==> src/rtl/mem_arb_pkg.sv <==
// Shared types and constants for the two-port memory arbiter.
package mem_arb_pkg;

  // Controller states.
  typedef enum logic [1:0] {
    IDLE = 2'd0,
    MEM  = 2'd1,
    ACK  = 2'd2
  } arb_state_e;

  // Requester port indices: instruction side and data side.
  localparam logic PORT_I = 1'b0;
  localparam logic PORT_D = 1'b1;

endpackage

==> src/rtl/mem_arbiter_if.sv <==
// Requester, memory and status signals of the arbiter, bundled as one interface.
interface mem_arbiter_if #(
  parameter int AW = 32,
  parameter int DW = 32
);
  logic          rd0;
  logic          wr0;
  logic [AW-1:0] addr0;
  logic [DW-1:0] wdata0;
  logic [DW-1:0] rdata0;
  logic          ack0;

  logic          rd1;
  logic          wr1;
  logic [AW-1:0] addr1;
  logic [DW-1:0] wdata1;
  logic [DW-1:0] rdata1;
  logic          ack1;

  logic          mem_req;
  logic          mem_we;
  logic [AW-1:0] mem_addr;
  logic [DW-1:0] mem_wdata;
  logic [DW-1:0] mem_rdata;
  logic          mem_ready;

  logic          busy;
  logic          owner;

  // Arbiter side.
  modport slave (
    input  rd0, wr0, addr0, wdata0,
    input  rd1, wr1, addr1, wdata1,
    input  mem_rdata, mem_ready,
    output rdata0, ack0, rdata1, ack1,
    output mem_req, mem_we, mem_addr, mem_wdata,
    output busy, owner
  );

  // Requesters plus memory, as seen from outside the arbiter.
  modport master (
    output rd0, wr0, addr0, wdata0,
    output rd1, wr1, addr1, wdata1,
    output mem_rdata, mem_ready,
    input  rdata0, ack0, rdata1, ack1,
    input  mem_req, mem_we, mem_addr, mem_wdata,
    input  busy, owner
  );
endinterface

==> src/rtl/mem_arb_pick.sv <==
// Winner selection between the two requesters with a bounded data-side
// priority. Purely combinational so it can be exercised on its own.
module mem_arb_pick
  import mem_arb_pkg::*;
#(
  parameter int MAX_CONSEC = 4,
  parameter int CW         = $clog2(MAX_CONSEC + 1)
) (
  input  logic          req0_i,
  input  logic          req1_i,
  input  logic [CW-1:0] dcnt_i,
  output logic          valid_o,
  output logic          winner_o,
  output logic [CW-1:0] dcnt_o
);

  localparam logic [CW-1:0] MAXC = CW'(MAX_CONSEC);

  // Data side wins unless it has used up its run while the instruction side waits.
  always_comb begin
    valid_o  = req0_i | req1_i;
    winner_o = PORT_I;
    dcnt_o   = dcnt_i;
    if (req1_i && (!req0_i || (dcnt_i < MAXC))) begin
      winner_o = PORT_D;
    end
    if (valid_o) begin
      if ((winner_o == PORT_D) && req0_i) begin
        dcnt_o = (dcnt_i < MAXC) ? dcnt_i + 1'b1 : dcnt_i;
      end else begin
        dcnt_o = '0;
      end
    end
  end

endmodule

==> src/rtl/mem_arbiter.sv <==
// Two-port arbiter in front of a single-word memory port.
//
// state | meaning
// IDLE  | sample requests, latch the winner's transaction
// MEM   | mem_req held until mem_ready
// ACK   | one-cycle completion pulse to the owner
module mem_arbiter
  import mem_arb_pkg::*;
#(
  parameter int AW         = 32,
  parameter int DW         = 32,
  parameter int MAX_CONSEC = 4
) (
  input  logic          clk,
  input  logic          rst,
  mem_arbiter_if.slave  bus
);

  localparam int CW = $clog2(MAX_CONSEC + 1);

  arb_state_e    state_q, state_d;
  logic          mem_req_q, mem_req_d;
  logic          mem_we_q, mem_we_d;
  logic [AW-1:0] mem_addr_q, mem_addr_d;
  logic [DW-1:0] mem_wdata_q, mem_wdata_d;
  logic [DW-1:0] rdata0_q, rdata0_d;
  logic [DW-1:0] rdata1_q, rdata1_d;
  logic          ack0_q, ack0_d;
  logic          ack1_q, ack1_d;
  logic          owner_q, owner_d;
  logic [CW-1:0] dcnt_q, dcnt_d;

  logic          pick_valid;
  logic          pick_winner;
  logic [CW-1:0] pick_dcnt;

  // A write strobe dominates a read strobe on the same port.
  mem_arb_pick #(
    .MAX_CONSEC (MAX_CONSEC),
    .CW         (CW)
  ) u_pick (
    .req0_i   (bus.rd0 | bus.wr0),
    .req1_i   (bus.rd1 | bus.wr1),
    .dcnt_i   (dcnt_q),
    .valid_o  (pick_valid),
    .winner_o (pick_winner),
    .dcnt_o   (pick_dcnt)
  );

  // State and all output registers; reset abandons any access in flight.
  always_ff @(posedge clk) begin
    if (rst) begin
      state_q     <= IDLE;
      mem_req_q   <= 1'b0;
      mem_we_q    <= 1'b0;
      mem_addr_q  <= '0;
      mem_wdata_q <= '0;
      rdata0_q    <= '0;
      rdata1_q    <= '0;
      ack0_q      <= 1'b0;
      ack1_q      <= 1'b0;
      owner_q     <= PORT_I;
      dcnt_q      <= '0;
    end else begin
      state_q     <= state_d;
      mem_req_q   <= mem_req_d;
      mem_we_q    <= mem_we_d;
      mem_addr_q  <= mem_addr_d;
      mem_wdata_q <= mem_wdata_d;
      rdata0_q    <= rdata0_d;
      rdata1_q    <= rdata1_d;
      ack0_q      <= ack0_d;
      ack1_q      <= ack1_d;
      owner_q     <= owner_d;
      dcnt_q      <= dcnt_d;
    end
  end

  // Next state: grant in IDLE, wait for memory in MEM, pulse ack in ACK.
  always_comb begin
    state_d     = state_q;
    mem_req_d   = mem_req_q;
    mem_we_d    = mem_we_q;
    mem_addr_d  = mem_addr_q;
    mem_wdata_d = mem_wdata_q;
    rdata0_d    = rdata0_q;
    rdata1_d    = rdata1_q;
    ack0_d      = 1'b0;
    ack1_d      = 1'b0;
    owner_d     = owner_q;
    dcnt_d      = dcnt_q;

    unique case (state_q)
      IDLE: begin
        if (pick_valid) begin
          owner_d   = pick_winner;
          dcnt_d    = pick_dcnt;
          mem_req_d = 1'b1;
          if (pick_winner == PORT_D) begin
            mem_we_d    = bus.wr1;
            mem_addr_d  = bus.addr1;
            mem_wdata_d = bus.wdata1;
          end else begin
            mem_we_d    = bus.wr0;
            mem_addr_d  = bus.addr0;
            mem_wdata_d = bus.wdata0;
          end
          state_d = MEM;
        end
      end
      MEM: begin
        if (bus.mem_ready) begin
          mem_req_d = 1'b0;
          if (owner_q == PORT_D) begin
            ack1_d = 1'b1;
            if (!mem_we_q) rdata1_d = bus.mem_rdata;
          end else begin
            ack0_d = 1'b1;
            if (!mem_we_q) rdata0_d = bus.mem_rdata;
          end
          state_d = ACK;
        end
      end
      ACK: begin
        state_d = IDLE;
      end
      default: begin
        state_d   = IDLE;
        mem_req_d = 1'b0;
      end
    endcase
  end

  assign bus.mem_req   = mem_req_q;
  assign bus.mem_we    = mem_we_q;
  assign bus.mem_addr  = mem_addr_q;
  assign bus.mem_wdata = mem_wdata_q;
  assign bus.rdata0    = rdata0_q;
  assign bus.rdata1    = rdata1_q;
  assign bus.ack0      = ack0_q;
  assign bus.ack1      = ack1_q;
  assign bus.owner     = owner_q;
  assign bus.busy      = (state_q != IDLE);

endmodule
==> src/flat_wrapper.sv <==
// flat-port wrapper written by rule: the top's interface ports become plain ports
module mem_arbiter_flat import mem_arb_pkg::*;
#(
  parameter int AW         = 32,
  parameter int DW         = 32,
  parameter int MAX_CONSEC = 4
)
  (clk, rst, bus_rd0, bus_wr0, bus_addr0, bus_wdata0, bus_rd1, bus_wr1, bus_addr1, bus_wdata1, bus_mem_rdata, bus_mem_ready, bus_rdata0, bus_ack0, bus_rdata1, bus_ack1, bus_mem_req, bus_mem_we, bus_mem_addr, bus_mem_wdata, bus_busy, bus_owner);
  mem_arbiter_if #(.AW(AW), .DW(DW)) bus_i ();
  input  logic clk;
  input  logic rst;
  input wire logic [$bits(bus_i.rd0)-1:0] bus_rd0;
  input wire logic [$bits(bus_i.wr0)-1:0] bus_wr0;
  input wire logic [$bits(bus_i.addr0)-1:0] bus_addr0;
  input wire logic [$bits(bus_i.wdata0)-1:0] bus_wdata0;
  input wire logic [$bits(bus_i.rd1)-1:0] bus_rd1;
  input wire logic [$bits(bus_i.wr1)-1:0] bus_wr1;
  input wire logic [$bits(bus_i.addr1)-1:0] bus_addr1;
  input wire logic [$bits(bus_i.wdata1)-1:0] bus_wdata1;
  input wire logic [$bits(bus_i.mem_rdata)-1:0] bus_mem_rdata;
  input wire logic [$bits(bus_i.mem_ready)-1:0] bus_mem_ready;
  output wire logic [$bits(bus_i.rdata0)-1:0] bus_rdata0;
  output wire logic [$bits(bus_i.ack0)-1:0] bus_ack0;
  output wire logic [$bits(bus_i.rdata1)-1:0] bus_rdata1;
  output wire logic [$bits(bus_i.ack1)-1:0] bus_ack1;
  output wire logic [$bits(bus_i.mem_req)-1:0] bus_mem_req;
  output wire logic [$bits(bus_i.mem_we)-1:0] bus_mem_we;
  output wire logic [$bits(bus_i.mem_addr)-1:0] bus_mem_addr;
  output wire logic [$bits(bus_i.mem_wdata)-1:0] bus_mem_wdata;
  output wire logic [$bits(bus_i.busy)-1:0] bus_busy;
  output wire logic [$bits(bus_i.owner)-1:0] bus_owner;
  assign bus_i.rd0 = bus_rd0;
  assign bus_i.wr0 = bus_wr0;
  assign bus_i.addr0 = bus_addr0;
  assign bus_i.wdata0 = bus_wdata0;
  assign bus_i.rd1 = bus_rd1;
  assign bus_i.wr1 = bus_wr1;
  assign bus_i.addr1 = bus_addr1;
  assign bus_i.wdata1 = bus_wdata1;
  assign bus_i.mem_rdata = bus_mem_rdata;
  assign bus_i.mem_ready = bus_mem_ready;
  assign bus_rdata0 = bus_i.rdata0;
  assign bus_ack0 = bus_i.ack0;
  assign bus_rdata1 = bus_i.rdata1;
  assign bus_ack1 = bus_i.ack1;
  assign bus_mem_req = bus_i.mem_req;
  assign bus_mem_we = bus_i.mem_we;
  assign bus_mem_addr = bus_i.mem_addr;
  assign bus_mem_wdata = bus_i.mem_wdata;
  assign bus_busy = bus_i.busy;
  assign bus_owner = bus_i.owner;
  mem_arbiter #(.AW(AW), .DW(DW), .MAX_CONSEC(MAX_CONSEC)) u_core (.clk(clk), .rst(rst), .bus(bus_i));
endmodule
==> config.mk <==
export PLATFORM = asap7
export DESIGN_NAME = mem_arbiter_flat
export DESIGN_NICKNAME = d
export VERILOG_FILES = /design/src/rtl/mem_arb_pkg.sv /design/src/rtl/mem_arbiter_if.sv /design/src/rtl/mem_arb_pick.sv /design/src/rtl/mem_arbiter.sv /design/src/flat_wrapper.sv
export SDC_FILE = /design/constraint.sdc
export NUM_CORES = 1
export LEC_CHECK = 0
export BUFFER_PORTS_ARGS = -buffer_cell BUFx3_ASAP7_75t_R
export CAP_MARGIN = 20
export CORE_MARGIN = 1.2
export CORE_UTILIZATION = 45
export CORNER = TC
export CTS_CLUSTER_SIZE = 28
export DETAILED_ROUTE_END_ITERATION = 8
export GPL_TIMING_DRIVEN = 0
export PLACE_DENSITY = 0.79
export SLEW_MARGIN = 20
export SYNTH_ARGS = -nofsm -noshare
export SYNTH_HDL_FRONTEND = slang
export SYNTH_SLANG_ARGS = --single-unit
==> constraint.sdc <==
# times in ps, capacitances in fF
create_clock -name clk -period 254 [get_ports clk]
set_clock_uncertainty 20 [all_clocks]
set_input_delay 50.8 -clock clk [delete_from_list [all_inputs] [get_ports clk]]
set_output_delay 50.8 -clock clk [all_outputs]
set_load 5 [all_outputs]
==> results.json <==
{
  "numClockSinks": 138,
  "path_delay_family": "buffers and inverters",
  "vias": 8657,
  "m3WireLength_mm": 1.29,
  "htree_num_levels": 4,
  "min-delay-path-class": "in2reg",
  "boundaryPins": 301,
  "clk_path_buf_depth": 2,
  "worst_skew_pair.late_latency_ps": 85,
  "final_cells": 1319,
  "number_of_stages_on_the_worst_setup_path": 6,
  "critical_path_class": "reg2reg",
  "cap_violations": 0,
  "layout.cells.most_common_list": "376 x BUFx3, 142 x BUFx2, 137 x INVx1",
  "r2r_slack_ps": -27,
  "capture_point_of_the_worst_reg_to_reg_path": "u_core.bus.rdata1[13]$_SDFFE_PP0P_",
  "violations": "negative setup slack",
  "synth_warnings": 1,
  "yosysUniqueCellTypes": 28,
  "setup.worst_path.start": "u_core.state_q[0]$_SDFFE_PP0P_",
  "layout.nets": 1369,
  "cp-start-kind": "flip-flop",
  "post-route-worst-setup-slack_ps": -26.7,
  "rows": 52,
  "endpoint_kind": "flip-flop",
  "die_y_um": 16.7,
  "critPathArrivalTime_ps": 331,
  "grt-ovfl-total": 0,
  "timing.critical_path.slowest_cell_delay_ps": 71,
  "wl_on_m2_um": 980,
  "avg_vias_per_cell": 6.56,
  "die_outline_width_um": 16.7,
  "hold_violations": 0,
  "io_buffer_count": 300,
  "total_m4_wirelength_after_detailed_routing_um": 395,
  "place_ws_ps": -32.3,
  "vias_in_the_first_global_route": 7681,
  "timing.reg2reg.worst_path_depth": 6,
  "rsz0062_at_grt": "true",
  "run_status": "complete, but fails checks",
  "final_wtd_congestion": 0.558,
  "timing.fmax_mhz": 3560,
  "final.period_utilization": 1.11,
  "max-vdd-ir-drop_mv": 5.53,
  "synth_top_cell_area_share": 0.440,
  "slew_of_the_pin_with_the_lowest_slew_margin_ps": 65.6,
  "drive_gt1_frac": 0.672,
  "post-route-drc-count": 0,
  "path_buf_inv": 3,
  "cp.required_ps": 304,
  "post_synth_main_area_contributors": "DFFHQNx1 44%, OA211x2 17%, AO221x1 9.1%, INVx1 6.6%, AND2x2 6.5%",
  "drtPass1Iterations": 4,
  "cells_traversed_along_the_worst_timing_path": "BUFx6f -> OR5x2 -> BUFx6f -> BUFx12f -> NAND2x1 -> OA211x2",
  "path_common_cell": "BUFx6f",
  "worst_setup_hold_path_clk_slew_ps": 15,
  "cellLeakagePower_nw": 153,
  "worstPathMaxFanout": 5,
  "final_setup_vio_count": 135,
  "synth.avg_cell_area_um2": 0.131,
  "drt-wirelength-per-cell_um": 2.15,
  "ys_dominant_reg_cell": "DFFHQNx1",
  "power.density_cell_area_nw_per_um2": 13600,
  "ys_async_sr_fraction": 0,
  "core_um2": 199,
  "cts_buffers": 17,
  "floorplan_die_area_um2": 277,
  "grt_usage": 0.112,
  "areaGrowthSynthToFinish_pct": 57.9,
  "synth_top_cell_by_area": "DFFHQNx1",
  "synth.cell_area_um2": 91.4,
  "slew_headroom": 0.795,
  "synthesis.nets": 863,
  "cts_tree": "done",
  "largest_net_degree_at_the_start_of_global_routing": 17,
  "rr_startpoint": "u_core.state_q[0]$_SDFFE_PP0P_",
  "diodes": 0,
  "total_of_flip_flops_plus_latches_after_synthesis": 138,
  "detailedPlacementHpwl_mm": 1.97,
  "routed_wl_mm": 2.83,
  "number_of_pins_with_negative_max_slew_slack_in_the_final_report": 0,
  "placed_cells": 1100,
  "critical-path-slowest-cell": "DFFHQNx2",
  "finalWorstPathRequiredPeriod_ps": 281,
  "cts_root_buffer_type": "BUFx4",
  "grt_first_pass_wirelength_mm": 3.99,
  "power.total_mw": 1.97,
  "synthCells": 696,
  "synth_seq_area_share": 0.440,
  "leading_cell_type_in_the_layout_fill_and_taps_excluded": "BUFx3",
  "floorplan.initialDensity": 0.458,
  "drt_iter0_markers": 233,
  "final_antenna_net_count": 0,
  "critical_path.endpoint": "u_core.bus.rdata1[13]$_SDFFE_PP0P_"
}
## cells in the mapped netlist, types with 2 or more instances
master / n
INVx1: 137
INVx2: 2
OA211x2: 131
OR5x2: 2
BUFx2: 48
AND4x1: 4
BUFx3: 5
DFFHQNx1: 138
AO221x1: 57
NOR2x1: 2
BUFx12f: 3
OA21x2: 3
AO21x1: 4
BUFx6f: 3
BUFx4f: 5
AND2x2: 68
OR2x2: 2
NAND2x1: 65
AO221x2: 8
## cell type report
cell class | count | area (µm²)
inverters | 139 | 6.11
clock inverters | 8 | 0.729
clock buffers | 24 | 4.14
multi-input cells | 355 | 39.9
repair buffers | 487 | 42.6
fillers | 920 | 55.1
well taps | 104 | 3.03
flip-flops and latches | 138 | 40.3
plain buffers | 64 | 7.49
## registers in the layout, indices dropped and copies added, names as in the netlist
name	cells
u_core.bus.ack0	1
u_core.bus.ack1	1
u_core.bus.rdata0	32
u_core.bus.mem_wdata	32
u_core.bus.mem_we	1
u_core.state_q	2
u_core.bus.owner	1
u_core.bus.mem_addr	32
u_core.dcnt_q	3
u_core.bus.rdata1	32
u_core.bus.mem_req	1
## power breakdown
part | switching, mW | internal, mW
Clock | 0.267 | 0.341
Sequential | 0.0220 | 0.727
Combinational | 0.278 | 0.331
Total | 0.567 | 1.40
## what timing repair did
item,in CTS,in global routing
setup buffers,20,53
resized for setup,40,32
hold endpoints to repair,69,35
hold buffers,68,35
pin swaps,5,6
setup endpoints to repair,143,236
cloned,4,8
## worst min-delay path by stage
stage	to	slack, ps	startpoint	depth (start not counted)
floorplan	u_core.state_q[1]$_SDFFE_PP0P_	32	bus_mem_ready	1
global placement	u_core.bus.ack0$_SDFF_PP0_	47	u_core.bus.owner$_SDFFE_PP0P_	1
detailed placement	u_core.bus.ack0$_SDFF_PP0_	48	u_core.bus.owner$_SDFFE_PP0P_	1
CTS	u_core.bus.mem_wdata[18]$_SDFFE_PP0P_	1	bus_wdata0[18]	3
global route	u_core.bus.mem_wdata[29]$_SDFFE_PP0P_	-2	bus_wdata0[29]	3
finish	u_core.bus.mem_wdata[29]$_SDFFE_PP0P_	2	bus_wdata0[29]	3
## routing by layer
layer / global-route usage / share of wire
M3: 0.199 / 0.46
M5: 0.0507 / 0.057
M2: 0.236 / 0.35
M4: 0.0719 / 0.14
M7: 0 / 0
M6: 0 / 0
## metrics by stage
step / hold slack, ps / utilization / setup TNS, ps / area, µm²
detailed placement: 48.5 / 0.609 / -2440 / 121
global placement: 47.1 / 0.609 / -2275 / 121
global route: -1.57 / 0.724 / -3429 / 144
finish: 2.41 / 0.724 / -2412 / 144
floorplan: 31.7 / - / -487 / 92.1
CTS: 1.01 / 0.678 / -2058 / 135
## worst reg2reg max path: stages, from the launching register on
cell      delay (ps)
DFFHQNx2          71
BUFx6f            26
OR5x2             59
BUFx6f            27
BUFx12f           23
NAND2x1           11
OA211x2           28
## kinds of logic (layout without fill, tap and decap cells)
family                 Yosys count  count (layout)  share of synthesized area
AOI/OAI and AO/OA              206             206                      0.283
buffers and inverters          203             722                      0.130
DFF                            138             138                      0.440
and+or+nand+nor                149             149                      0.147
No activity file was read; power rests on OpenSTA's default activity.
